<file path="config.mk">
export PLATFORM = asap7
export DESIGN_NAME = cmp_seq
export DESIGN_NICKNAME = d
export VERILOG_FILES = /design/src/rtl/cmp_seq.sv
export SDC_FILE = /design/constraint.sdc
export NUM_CORES = 1
export LEC_CHECK = 0
export BUFFER_PORTS_ARGS = -buffer_cell BUFx2_ASAP7_75t_R
export CAP_MARGIN = 20
export CELL_PAD_IN_SITES_DETAIL_PLACEMENT = 0
export CELL_PAD_IN_SITES_GLOBAL_PLACEMENT = 1
export CORE_MARGIN = 1
export CORE_UTILIZATION = 47
export CORNER = TC
export DETAILED_ROUTE_END_ITERATION = 8
export PLACE_DENSITY_LB_ADDON = 0.1
export SLEW_MARGIN = 25
export SYNTH_ARGS = -nofsm -noshare
export SYNTH_HDL_FRONTEND = slang
export SYNTH_SLANG_ARGS = --single-unit
</file>
<file path="constraint.sdc">
# times in ps, capacitances in fF
create_clock -name clk -period 285 [get_ports clk]
set_clock_uncertainty 10 [all_clocks]
set_input_delay 14.25 -clock clk [delete_from_list [all_inputs] [get_ports clk]]
set_output_delay 14.25 -clock clk [all_outputs]
set_load 1 [all_outputs]
</file>
<file path="src/rtl/cmp_seq.sv">
// cmp_seq: multi-cycle magnitude comparator, DIGIT bits per clock, MSB slice first.
// Signed operands are biased by flipping the sign bit at latch time, so the same
// unsigned slice compare serves both modes.
// Optional feature macro: CMP_EARLY_EXIT_EN (finish at the first differing slice);
// when undefined, every compare scans all NSLICE slices (constant time).
module cmp_seq #(
  parameter int unsigned WIDTH = 32,
  parameter int unsigned DIGIT = 8
) (
  input  logic             clk,
  input  logic             rst_n,
  input  logic             start,
  input  logic             signed_mode,
  input  logic [WIDTH-1:0] a,
  input  logic [WIDTH-1:0] b,
  output logic             busy,
  output logic             done,
  output logic             eq,
  output logic             gt,
  output logic             lt
);

  localparam int unsigned NSLICE = WIDTH / DIGIT;
  localparam int unsigned CW     = (NSLICE > 1) ? $clog2(NSLICE) : 1;
  localparam logic [CW-1:0]    LAST     = CW'(NSLICE - 1);
  localparam logic [WIDTH-1:0] SIGN_BIT = {1'b1, {(WIDTH-1){1'b0}}};

  typedef enum logic {IDLE, RUN} state_t;

  state_t           r_state;
  state_t           w_state_nxt;
  logic [WIDTH-1:0] r_sa;
  logic [WIDTH-1:0] r_sb;
  logic [CW-1:0]    r_cnt;
  logic             r_found;
  logic             r_rec_gt;
  logic             r_rec_lt;
  logic             r_done;
  logic             r_eq;
  logic             r_gt;
  logic             r_lt;

  logic [DIGIT-1:0] w_top_a;
  logic [DIGIT-1:0] w_top_b;
  logic             w_sl_gt;
  logic             w_sl_lt;
  logic             w_last;
  logic             w_decide;
  logic             w_res_eq;
  logic             w_res_gt;
  logic             w_res_lt;
  logic [WIDTH-1:0] w_bias;

  assign w_top_a = r_sa[WIDTH-1 -: DIGIT];
  assign w_top_b = r_sb[WIDTH-1 -: DIGIT];
  assign w_sl_gt = (w_top_a > w_top_b);
  assign w_sl_lt = (w_top_a < w_top_b);
  assign w_last  = (r_cnt == LAST);
  assign w_bias  = signed_mode ? SIGN_BIT : '0;

  // Decision point and the result that will be registered when it is reached
  always_comb begin
    w_decide = 1'b0;
    w_res_eq = 1'b0;
    w_res_gt = 1'b0;
    w_res_lt = 1'b0;
`ifdef CMP_EARLY_EXIT_EN
    w_decide = w_sl_gt | w_sl_lt | w_last;
    w_res_gt = w_sl_gt;
    w_res_lt = w_sl_lt;
    w_res_eq = ~(w_sl_gt | w_sl_lt);
`else
    // The first recorded difference wins; later slices only matter if none was seen
    w_decide = w_last;
    if (r_found) begin
      w_res_gt = r_rec_gt;
      w_res_lt = r_rec_lt;
    end else begin
      w_res_gt = w_sl_gt;
      w_res_lt = w_sl_lt;
      w_res_eq = ~(w_sl_gt | w_sl_lt);
    end
`endif
  end

  // Next-state logic
  always_comb begin
    w_state_nxt = r_state;
    case (r_state)
      IDLE:    if (start) w_state_nxt = RUN;
      RUN:     if (w_decide) w_state_nxt = IDLE;
      default: w_state_nxt = IDLE;
    endcase
  end

  // State register
  always_ff @(posedge clk or negedge rst_n) begin
    if (!rst_n) r_state <= IDLE;
    else        r_state <= w_state_nxt;
  end

  // Operand shift registers, slice counter, difference record and result outputs
  always_ff @(posedge clk or negedge rst_n) begin
    if (!rst_n) begin
      r_sa     <= '0;
      r_sb     <= '0;
      r_cnt    <= '0;
      r_found  <= 1'b0;
      r_rec_gt <= 1'b0;
      r_rec_lt <= 1'b0;
      r_done   <= 1'b0;
      r_eq     <= 1'b0;
      r_gt     <= 1'b0;
      r_lt     <= 1'b0;
    end else begin
      r_done <= 1'b0;
      case (r_state)
        IDLE: begin
          if (start) begin
            r_sa     <= a ^ w_bias;
            r_sb     <= b ^ w_bias;
            r_cnt    <= '0;
            r_found  <= 1'b0;
            r_rec_gt <= 1'b0;
            r_rec_lt <= 1'b0;
            r_eq     <= 1'b0;
            r_gt     <= 1'b0;
            r_lt     <= 1'b0;
          end
        end
        RUN: begin
          if (w_decide) begin
            r_done <= 1'b1;
            r_eq   <= w_res_eq;
            r_gt   <= w_res_gt;
            r_lt   <= w_res_lt;
          end else begin
            r_sa  <= r_sa << DIGIT;
            r_sb  <= r_sb << DIGIT;
            r_cnt <= r_cnt + CW'(1);
            if (!r_found && (w_sl_gt || w_sl_lt)) begin
              r_found  <= 1'b1;
              r_rec_gt <= w_sl_gt;
              r_rec_lt <= w_sl_lt;
            end
          end
        end
        default: ;
      endcase
    end
  end

  assign busy = (r_state == RUN);
  assign done = r_done;
  assign eq   = r_eq;
  assign gt   = r_gt;
  assign lt   = r_lt;

endmodule

</file>
Word level (Yosys, flattened, before mapping). Index checks and enable logic that the tools add are counted.

Register bits after elaboration: 74. Input port bits: 68. Output and inout bits: 5. Word-level logic and storage cells: 64.

Add/sub/neg operators: 1. Order comparisons: 2. Equal/unequal tests: 5. Mux-type cells: 34. Bitwise gates (word level): 5. Reduce and logical (&&, ||, !) cells: 6.

Operators by type and width (number): $mux W32 (5); $pmux W32 S2 (2); $xor A32 B32 Y32 (2); $mux W1 (17); $pmux W1 S2 (7); $gt A8 B8 Y1 (1); $lt A8 B8 Y1 (1); $mux W2 (2); $ne A2 B1 Y1 const B (2); $ne A2 B2 Y1 const B (2); $pmux W2 S2 (1); $reduce_and A2 Y1 (2); $reduce_and A3 Y1 (1); $add A2 B1 Y2 const B (1); $eq A2 B2 Y1 const B (1); $not A1 Y1 (2); $logic_and A1 B1 Y1 (1); $logic_not A1 Y1 (1); $logic_or A1 B1 Y1 (1); $or A1 B1 Y1 (1).

Depth between registers and ports, before layout. Gate-level depths: netlist (run 1).

Depth in word-level cells: 6. Gate-level depth with buffers: 8.

Worst setup path after synthesis (run 1). Ideal clock, no wire load.

Path kind: reg2reg. From: register r_cnt[0]. To: register r_sa[10]. Data arrival time: 229.2 ps. Data required time: 249.2 ps. Slack: 20.0 ps. Cell stages (with the launch flop): 7. Buffers on the path: 1. Period minus slack after synthesis: 265.0 ps. Path through: DFFASRHQNx1 -> OAI21x1 -> AND2x4 -> INVx4 -> BUFx3 -> OA211x2 -> AOI21x1.

Longest elaborated chain between the ends: 3.

Ends and longest elaborated chain: from (decl) (line 34) `logic [CW-1:0] r_cnt;`; from (signal assigned) (line 140) `r_cnt <= r_cnt + CW'(1);`; $eq A2 B2 Y1 (line 58) `assign w_last = (r_cnt == LAST);`; $ne A2 B2 Y1 (no source line); $reduce_and A2 Y1 (no source line); to (signal assigned) (line 120) `r_sa <= a ^ w_bias;`; to (signal assigned) (line 138) `r_sa <= r_sa << DIGIT;`; to (decl) (line 32) `logic [WIDTH-1:0] r_sa;`.

Every way passes these cells. A chain may end at the register's enable or synchronous reset.

Final worst setup path (run 1).
From: register r_state, in the netlist busy. To: register r_sa[16].

Longest elaborated chain between the ends: 3. Elaborated cells on any way between the ends: 5. Those cells by class: eq/ne (2); mux (1); bitwise (1); reduce/logical (1).

Ends and longest elaborated chain: from (decl) (line 30) `state_t r_state;`; from (signal assigned) (line 99) `else r_state <= w_state_nxt;`; $not A1 Y1 (line 117) `case (r_state)`; $ne A2 B2 Y1 (no source line); $reduce_and A2 Y1 (no source line).

Several ways; a longest one is shown, not always the timed one.

==> flow_summary.html, run 1 <==
<table>
<tr><th>Metric</th><th>Value</th></tr>
<tr><th colspan="2">Worst setup path</th></tr>
<tr><td>Max Fanout on Critical Path</td><td>37</td></tr>
<tr><td>Kind of start point of the critical path</td><td>flip-flop</td></tr>
<tr><td>Worst reg-to-reg setup slack</td><td>8 ps</td></tr>
<tr><td>Critical Path Slowest Stage Cell</td><td>DFFASRHQNx1_ASAP7_75t_R</td></tr>
<tr><td>Critical path required time</td><td>315 ps</td></tr>
<tr><td>WS Path Type</td><td>reg2reg</td></tr>
<tr><td>Gate family responsible for the most delay along the worst path</td><td>flip-flops</td></tr>
<tr><td>Crit end category</td><td>flip-flop</td></tr>
<tr><td>Cells along the critical path</td><td>BUFx3, NAND2x1, OA211x2, AOI21x1</td></tr>
<tr><td>Critical path arrival</td><td>307 ps</td></tr>
<tr><td>Critical path's largest stage delay</td><td>91 ps</td></tr>
<tr><td>Worst path bufs/invs</td><td>1</td></tr>
<tr><th colspan="2">Routing</th></tr>
<tr><td>M3 wire length</td><td>623 um</td></tr>
<tr><td>Total iterations of the first detailed-routing run</td><td>4</td></tr>
<tr><td>Routed length per instance</td><td>1.65 um</td></tr>
<tr><td>Via/cell ratio</td><td>6.29</td></tr>
<tr><td>Routed Antenna Nets</td><td>0</td></tr>
<tr><td>Detail Route M4 WL</td><td>93 um</td></tr>
<tr><td>Vias after detailed routing</td><td>4,550</td></tr>
<tr><td>Initial DRC Count</td><td>117</td></tr>
<tr><td>Detailed-routing wirelength on M2</td><td>424 um</td></tr>
<tr><td>Count of unresolved DRC violations after routing</td><td>0</td></tr>
<tr><td>Total Wirelength</td><td>1190 um</td></tr>
<tr><th colspan="2">Global route</th></tr>
<tr><td>GRT M2 Usage</td><td>0.190</td></tr>
<tr><td>Pin count of the biggest net entering global routing</td><td>61</td></tr>
<tr><td>GR Util All Layers</td><td>0.0891</td></tr>
<tr><td>M4 routing resource usage after global routing</td><td>0.0244</td></tr>
<tr><td>M3 capacity usage during global routing</td><td>0.189</td></tr>
<tr><td>Most heavily used metal layer in global routing</td><td>M2</td></tr>
<tr><td>Overflow left after global routing</td><td>0</td></tr>
<tr><td>First-pass GRT wire length</td><td>1930 um</td></tr>
<tr><td>Via count of the first global-routing pass</td><td>4,346</td></tr>
<tr><th colspan="2">STA</th></tr>
<tr><td>Final Setup Violations</td><td>0</td></tr>
<tr><td>Pins over their slew limit</td><td>0</td></tr>
<tr><td>Max transition margin</td><td>0.630</td></tr>
<tr><td>Final critical path time including I/O delays and setup</td><td>277 ps</td></tr>
<tr><td>Unrepaired setup endpoints after global routing</td><td>false</td></tr>
<tr><td>Final-layout setup total negative slack</td><td>0 ps</td></tr>
<tr><td>Maximum clock frequency</td><td>3610 MHz</td></tr>
<tr><td>Share of the cycle needed by the critical path after routing</td><td>0.972</td></tr>
<tr><td>Final hold violation count</td><td>0</td></tr>
<tr><td>Slew at the pin closest to its max-slew limit</td><td>119 ps</td></tr>
<tr><th colspan="2">Cells and area</th></tr>
<tr><td>Nets</td><td>710</td></tr>
<tr><td>ANT cells</td><td>0</td></tr>
<tr><td>Fill cell total of the finished layout</td><td>631</td></tr>
<tr><td>Final standard cell area without fillers</td><td>78.7 um2</td></tr>
<tr><td>Fraction of final layout cells with drive strength greater than 1</td><td>0.504</td></tr>
<tr><td>Area delta synth-&gt;final</td><td>39.9%</td></tr>
<tr><th colspan="2">Clock tree</th></tr>
<tr><td>Clock tree from TritonCTS</td><td>built</td></tr>
<tr><td>Number of buffers added by the clock tree synthesis step</td><td>9</td></tr>
<tr><td>Root buffer selected by CTS</td><td>BUFx4_ASAP7_75t_R</td></tr>
<tr><td>Number of buffers between clock root and the deepest sink</td><td>2</td></tr>
<tr><td>Reg clk slew, reported paths</td><td>22 ps</td></tr>
<tr><td>Sinks on Clock Net</td><td>74</td></tr>
<tr><td>Clock network latency to the later pin of the worst-skew pair</td><td>61 ps</td></tr>
<tr><td>Level count of the clock H-tree</td><td>3</td></tr>
<tr><th colspan="2">Die</th></tr>
<tr><td>Placeable core region</td><td>118 um2</td></tr>
<tr><td>Total die area</td><td>167 um2</td></tr>
<tr><td>Row cnt</td><td>40</td></tr>
<tr><td>Die X-Extent</td><td>12.9 um</td></tr>
<tr><td>Effective utilization at floorplan</td><td>0.477</td></tr>
<tr><td>I/O pin total</td><td>73</td></tr>
<tr><td>Die Span Y</td><td>12.9 um</td></tr>
<tr><th colspan="2">Power</th></tr>
<tr><td>Leak pwr</td><td>50.9 nW</td></tr>
<tr><td>Max VDD drop</td><td>0.0143 V</td></tr>
<tr><td>Power per cell area</td><td>22,800 nW/um2</td></tr>
<tr><td>Post-route total power</td><td>1.80 mW</td></tr>
<tr><th colspan="2">Yosys</th></tr>
<tr><td>Area of the mapped netlist</td><td>56.3 um2</td></tr>
<tr><td>Yosys warning total</td><td>1</td></tr>
<tr><td>Syn avg cell area</td><td>0.162 um2</td></tr>
<tr><td>Number of distinct library cell variants in the gate-level netlist after synthesis</td><td>31</td></tr>
<tr><td>Sequential share of the synthesized area</td><td>0.499</td></tr>
<tr><td>Gate Count Post-Synth</td><td>348</td></tr>
<tr><td>Number of register bits inferred by synthesis</td><td>74</td></tr>
<tr><th colspan="2">Place</th></tr>
<tr><td>RD Place Congestion</td><td>0.515</td></tr>
<tr><td>Cell area reported after detailed placement</td><td>66.2 um2</td></tr>
<tr><td>IO Port Bufs</td><td>72</td></tr>
<tr><td>HPWL after detailed placement</td><td>773 um</td></tr>
<tr><th colspan="2">Worst hold path</th></tr>
<tr><td>Hold Crit Class</td><td>in2async</td></tr>
<tr><th colspan="2">Job</th></tr>
<tr><td># Max-Cap Violations</td><td>0</td></tr>
<tr><th colspan="2">Run status</th></tr>
<tr><td>Result of the run</td><td>finished clean</td></tr>
</table>
[placed cells by master (no fill, tap or decap), drive strengths merged]
cell and instances:
AO21 6, XOR2 1, OA221 1, OA211 49, OAI21 5, OR3 5
BUF 250, INV 16, TIEHI 74, AO32 17, AO33 1, AOI21 46
AND3 1, AO221 1, AO211 1, AND2 5, NAND2 53, OR2 1
NOR2 17, OAI22 2, AOI211 1, AND4 2, XNOR2 9, AO22 1
DFFASRHQN 74, OA21 4
[layer usage]
| metal | vias to the layer above | share of wire |
|---|---|---|
| M1 | 1752 | - |
| M2 | 2507 | 0.36 |
| M3 | 239 | 0.52 |
| M4 | 52 | 0.078 |
| M5 | 0 | 0.043 |
| M6 | 0 | 0 |
| M7 | - | 0 |
[per-stage QoR]
stage               setup slack [ps]  hold WS (ps)   util  std cells
floorplan                       20.0         -16.9      -        421
global placement                4.33          13.6  0.562        559
detailed placement              3.46          13.9  0.562        559
CTS                             4.29         -18.4  0.645        687
global route                    2.11          5.06  0.668        723
finish                          7.99          4.09  0.668        723
[final timing paths]
kind,from,to,depth (start not counted)
min in group clk,signed_mode,r_sb[31],5
hold / removal,rst_n,done,5
setup / recovery,busy,r_sa[16],4
max in group asynchronous,rst_n,r_sa[1],5
hold reg to reg,r_sb[16],r_sb[16],1
setup reg to reg,busy,r_sa[16],4
[cells by family after synthesis]
kind of cell | after synthesis | synth area share
buffers and inverters | 44 | 0.0565
AOI/OAI and AO/OA | 135 | 0.283
and+or+nand+nor | 84 | 0.132
DFF | 74 | 0.499
xor gates and xnor gates | 10 | 0.0285
other | 1 | 0.000778
[registers in the layout, indices dropped and copies added (netlist names)]
| name | cells |
|---|---|
| busy | 1 |
| done | 1 |
| eq | 1 |
| gt | 1 |
| lt | 1 |
| r_cnt | 2 |
| r_found | 1 |
| r_rec_gt | 1 |
| r_rec_lt | 1 |
| r_sa | 32 |
| r_sb | 32 |
[repair_timing]
item	CTS	global route
endpoints found under the setup margin	0	46
hold buffers	116	31
gates resized for setup	0	2
setup buffers	0	5
hold endpoints to repair	111	23
[layout make-up]
cell class | count | area [um2] | area share
multi-input combinational | 229 | 25.0 | 0.317
tie | 74 | 3.24 | 0.0411
tap | 80 | 2.33 | 0.0296
timing repair buffer | 238 | 17.9 | 0.228
inverter | 16 | 0.831 | 0.0106
sequential | 74 | 28.1 | 0.356
clock buffer | 12 | 1.37 | 0.0174
[cells in the mapped netlist (all sizes together)]
master / number / area (um2)
OAI22: 2 / 0.292
AOI21: 46 / 5.37
TIEHI: 1 / 0.0437
AO33: 1 / 0.146
AOI211: 1 / 0.175
AO221: 1 / 0.146
OR3: 5 / 0.437
OA211: 49 / 5.72
AND4: 2 / 0.204
AND2: 5 / 0.496
INV: 16 / 0.802
OA221: 1 / 0.233
OAI21: 5 / 0.583
OA21: 4 / 0.408
XNOR2: 9 / 1.44
AO32: 17 / 1.98
DFFASRHQN: 74 / 28.1
NAND2: 53 / 4.64
NOR2: 17 / 1.49
XOR2: 1 / 0.160
AO22: 1 / 0.131
AO21: 6 / 0.525
AO211: 1 / 0.233
OR2: 1 / 0.0875
BUF: 28 / 2.38
AND3: 1 / 0.0875
[where the power goes]
part / leakage (nW) / internal (mW) / switching [mW]
Sequential: 12.9 / 0.534 / 0.135
Clock: 1.69 / 0.0867 / 0.0951
Combinational: 36.3 / 0.467 / 0.478
Total: 50.9 / 1.09 / 0.708
[worst min-delay path: stages]
cell and delay, ps:
BUFx2_ASAP7_75t_R 13, BUFx2_ASAP7_75t_R 16, BUFx2_ASAP7_75t_R 15, BUFx2_ASAP7_75t_R 20
BUFx6f_ASAP7_75t_R 31
(Power assumes the default switching activity.)
==> inputs of run 2 (changes only) <==
Settings changed: CELL_PAD_IN_SITES_DETAIL_PLACEMENT 0 to 1.
==> run 2 against run 1 <==
Compared with the run above:
- the run now ends with setup timing unresolved
- worst hold slack got worse by 2.5 ps
- sequential power is 1% higher
- routed wire length grew 34%
- critical path type unchanged
- clock power is 2% higher
- die area unchanged
- fmax shrank 3.1%
==> flow_summary.html, run 2 (same netlist as run 1, synthesis figures left out) <==
<table>
<tr><th>Metric</th><th>Value</th></tr>
<tr><th colspan="2">Cells and area</th></tr>
<tr><td>Largest registers</td><td>r_sa (32), r_sb (32), r_cnt (2)</td></tr>
<tr><td>Count of placed standard cells in the final layout, fillers left out</td><td>723 (unchanged)</td></tr>
<tr><td>Most common library cell in the layout ignoring fill and taps</td><td>BUFx2_ASAP7_75t_R</td></tr>
<tr><td>Area taken by multi-input logic gates</td><td>25.0 um2 (unchanged)</td></tr>
<tr><td>Area taken by flip-flops and latches</td><td>28.1 um2 (unchanged)</td></tr>
<tr><td>Most frequent cells in the layout</td><td>BUFx2_ASAP7_75t_R (221), DFFASRHQNx1_ASAP7_75t_R (74), TIEHIx1_ASAP7_75t_R (74), NAND2x1_ASAP7_75t_R (53), OA211x2_ASAP7_75t_R (49)</td></tr>
<tr><td>ANT cells</td><td>0 (unchanged)</td></tr>
<tr><td>Fraction of final layout cells with drive strength greater than 1</td><td>0.504 (unchanged)</td></tr>
<tr><td>Fill cell total of the finished layout</td><td>918 (+45%)</td></tr>
<tr><td>Area delta synth-&gt;final</td><td>39.9% (about the same)</td></tr>
<tr><td>Nets</td><td>709 (-0.14%)</td></tr>
<tr><th colspan="2">Worst setup path</th></tr>
<tr><td>Worst path bufs/invs</td><td>2 (+1)</td></tr>
<tr><td>Critical path's largest stage delay</td><td>90 ps (about the same)</td></tr>
<tr><td>Critical path required time</td><td>318 ps (+3 ps)</td></tr>
<tr><td>Worst r2r src</td><td>busy</td></tr>
<tr><td>WS Path Type</td><td>reg2reg</td></tr>
<tr><td>Kind of start point of the critical path</td><td>flip-flop</td></tr>
<tr><td>Critical Path Slowest Stage Cell</td><td>DFFASRHQNx1_ASAP7_75t_R</td></tr>
<tr><td>Cells along the critical path</td><td>BUFx3, BUFx6f, NAND2x1, OA211x2, AOI21x1</td></tr>
<tr><td>Critical path arrival</td><td>319 ps (+11 ps)</td></tr>
<tr><td>Max Fanout on Critical Path</td><td>60 (+62%)</td></tr>
<tr><td>Start point of the critical path</td><td>busy</td></tr>
<tr><td>Gate family responsible for the most delay along the worst path</td><td>flip-flops</td></tr>
<tr><td>Crit end category</td><td>flip-flop</td></tr>
<tr><th colspan="2">Clock tree</th></tr>
<tr><td>Number of buffers added by the clock tree synthesis step</td><td>9 (unchanged)</td></tr>
<tr><td>Reg clk slew, reported paths</td><td>22 ps (about the same)</td></tr>
<tr><td>Clock tree from TritonCTS</td><td>built</td></tr>
<tr><td>Level count of the clock H-tree</td><td>3 (unchanged)</td></tr>
<tr><td>Clock network latency to the later pin of the worst-skew pair</td><td>62 ps (about the same)</td></tr>
<tr><td>Number of buffers between clock root and the deepest sink</td><td>2 (unchanged)</td></tr>
<tr><td>Root buffer selected by CTS</td><td>BUFx4_ASAP7_75t_R</td></tr>
<tr><td>Sinks on Clock Net</td><td>74 (unchanged)</td></tr>
<tr><th colspan="2">Global route</th></tr>
<tr><td>GRT M2 Usage</td><td>0.227 (+0.0368)</td></tr>
<tr><td>M3 capacity usage during global routing</td><td>0.227 (+0.0381)</td></tr>
<tr><td>M4 routing resource usage after global routing</td><td>0.0297 (+0.00526)</td></tr>
<tr><td>First-pass GRT wire length</td><td>2280 um (+18%)</td></tr>
<tr><td>Most heavily used metal layer in global routing</td><td>M3</td></tr>
<tr><td>Overflow left after global routing</td><td>0 (unchanged)</td></tr>
<tr><td>GR Util All Layers</td><td>0.106 (+0.0172)</td></tr>
<tr><td>Via count of the first global-routing pass</td><td>4,609 (+6.1%)</td></tr>
<tr><td>Pin count of the biggest net entering global routing</td><td>61 (unchanged)</td></tr>
<tr><th colspan="2">STA</th></tr>
<tr><td>Final critical path time including I/O delays and setup</td><td>286 ps (+8.87 ps)</td></tr>
<tr><td>Final Setup Violations</td><td>2 (+2)</td></tr>
<tr><td>Maximum clock frequency</td><td>3500 MHz (-3.1%)</td></tr>
<tr><td>Share of the cycle needed by the critical path after routing</td><td>1.00 (+0.0311)</td></tr>
<tr><td>Final-layout setup total negative slack</td><td>-1.10 ps (-1.10 ps)</td></tr>
<tr><td>Pins over their slew limit</td><td>0 (unchanged)</td></tr>
<tr><td>Slew at the pin closest to its max-slew limit</td><td>115 ps (-3.77 ps)</td></tr>
<tr><td>PnR worst setup slack</td><td>-0.886 ps (-8.87 ps)</td></tr>
<tr><td>Max transition margin</td><td>0.641 (+0.0118)</td></tr>
<tr><td>Final hold violation count</td><td>0 (unchanged)</td></tr>
<tr><th colspan="2">Die</th></tr>
<tr><td>I/O pin total</td><td>73 (unchanged)</td></tr>
<tr><td>Total die area</td><td>167 um2 (unchanged)</td></tr>
<tr><td>Row cnt</td><td>40 (unchanged)</td></tr>
<tr><td>Die Span Y</td><td>12.9 um (unchanged)</td></tr>
<tr><td>Effective utilization at floorplan</td><td>0.477 (unchanged)</td></tr>
<tr><td>Placeable core region</td><td>118 um2 (unchanged)</td></tr>
<tr><td>Die X-Extent</td><td>12.9 um (unchanged)</td></tr>
<tr><th colspan="2">Power</th></tr>
<tr><td>Power per cell area</td><td>23,400 nW/um2 (+2.4%)</td></tr>
<tr><td>Post-route total power</td><td>1.84 mW (+2.3%)</td></tr>
<tr><td>Max VDD drop</td><td>0.0129 V (-10%)</td></tr>
<tr><td>Leak pwr</td><td>50.8 nW (about the same)</td></tr>
<tr><th colspan="2">Place</th></tr>
<tr><td>Placed Cells incl. Taps</td><td>559 (unchanged)</td></tr>
<tr><td>IO Port Bufs</td><td>72 (unchanged)</td></tr>
<tr><td>RD Place Congestion</td><td>0.515 (unchanged)</td></tr>
<tr><td>Worst slack at placement</td><td>1.81 ps (-1.64 ps)</td></tr>
<tr><td>HPWL after detailed placement</td><td>816 um (+5.5%)</td></tr>
<tr><th colspan="2">Job</th></tr>
<tr><td># Max-Cap Violations</td><td>0 (unchanged)</td></tr>
<tr><th colspan="2">Run status</th></tr>
<tr><td>Result of the run</td><td>complete, but fails checks</td></tr>
<tr><td>Violations in the final reports</td><td>setup timing</td></tr>
<tr><th colspan="2">Routing</th></tr>
<tr><td>Vias after detailed routing</td><td>4,815 (+5.8%)</td></tr>
<tr><td>Via/cell ratio</td><td>6.66 (+5.8%)</td></tr>
<tr><td>Count of unresolved DRC violations after routing</td><td>0 (unchanged)</td></tr>
<tr><td>Routed length per instance</td><td>2.22 um (+34%)</td></tr>
<tr><td>Total iterations of the first detailed-routing run</td><td>4 (unchanged)</td></tr>
<tr><td>Routed Antenna Nets</td><td>0 (unchanged)</td></tr>
<tr><td>Total Wirelength</td><td>1600 um (+34%)</td></tr>
<tr><td>Initial DRC Count</td><td>124 (+6.0%)</td></tr>
<tr><th colspan="2">Worst hold path</th></tr>
<tr><td>Hold path startpoint</td><td>a[16]</td></tr>
<tr><td>Hold Crit Class</td><td>in2reg</td></tr>
</table>
==> run 2: path summary, 6_finish.rpt <==
check,slack (ps),to,cells after the start
min in group asynchronous,3,r_sb[21],5
max in group asynchronous,219,r_sa[1],5
max,-0.9,r_sb[14],5
min reg2reg,47,r_sa[21],1
max reg2reg,-0.9,r_sb[14],5
min,2,r_sa[16],5
==> run 2: layer usage <==
layer / wire (um) / vias to the layer above
M4: 142 / 59
M5: 53 / 0
M7: 0 / -
M6: 0 / 0
M1: - / 1751
M2: 509 / 2668
M3: 896 / 337
==> run 2: metrics by stage <==
stage          hold WS [ps]  utilization  instance area (um2)
6_report               1.56        0.668                 78.7
5_1_grt               0.264        0.668                 78.7
4_1_cts               -19.0        0.645                 76.0
3_5_place_dp           13.9        0.562                 66.2
3_3_place_gp           13.6        0.562                 66.2
2_1_floorplan         -16.9            -                 59.4
==> run 2: power breakdown <==
| part | switching, mW | internal (mW) | total, mW |
|---|---|---|---|
| registers | 0.144 | 0.534 | 0.678 |
| logic | 0.504 | 0.471 | 0.975 |
| clock network | 0.0987 | 0.0870 | 0.186 |
==> run 2: layout make-up <==
class / count / share of cell area
Timing Repair Buffer: 237 / 0.227
Sequential cell: 74 / 0.357
Tap cell: 80 / 0.0297
Tie cell: 74 / 0.0411
Clock buffer: 13 / 0.0180
Inverter: 16 / 0.0106
Multi-Input combinational cell: 229 / 0.317
==> run 2: tightest hold or removal path: stages <==
cell	delay [ps]
BUFx2_ASAP7_75t_R	15
BUFx2_ASAP7_75t_R	17
NAND2x1_ASAP7_75t_R	10
OA211x2_ASAP7_75t_R	24
AOI21x1_ASAP7_75t_R	9
==> run 2: what timing repair did <==
action                     4_1_cts  5_1_grt
hold endpoints to repair       113       22
setup endpoints to repair        0       48
resized for setup                0        2
hold buffers                   116       31
setup buffers                    0        4
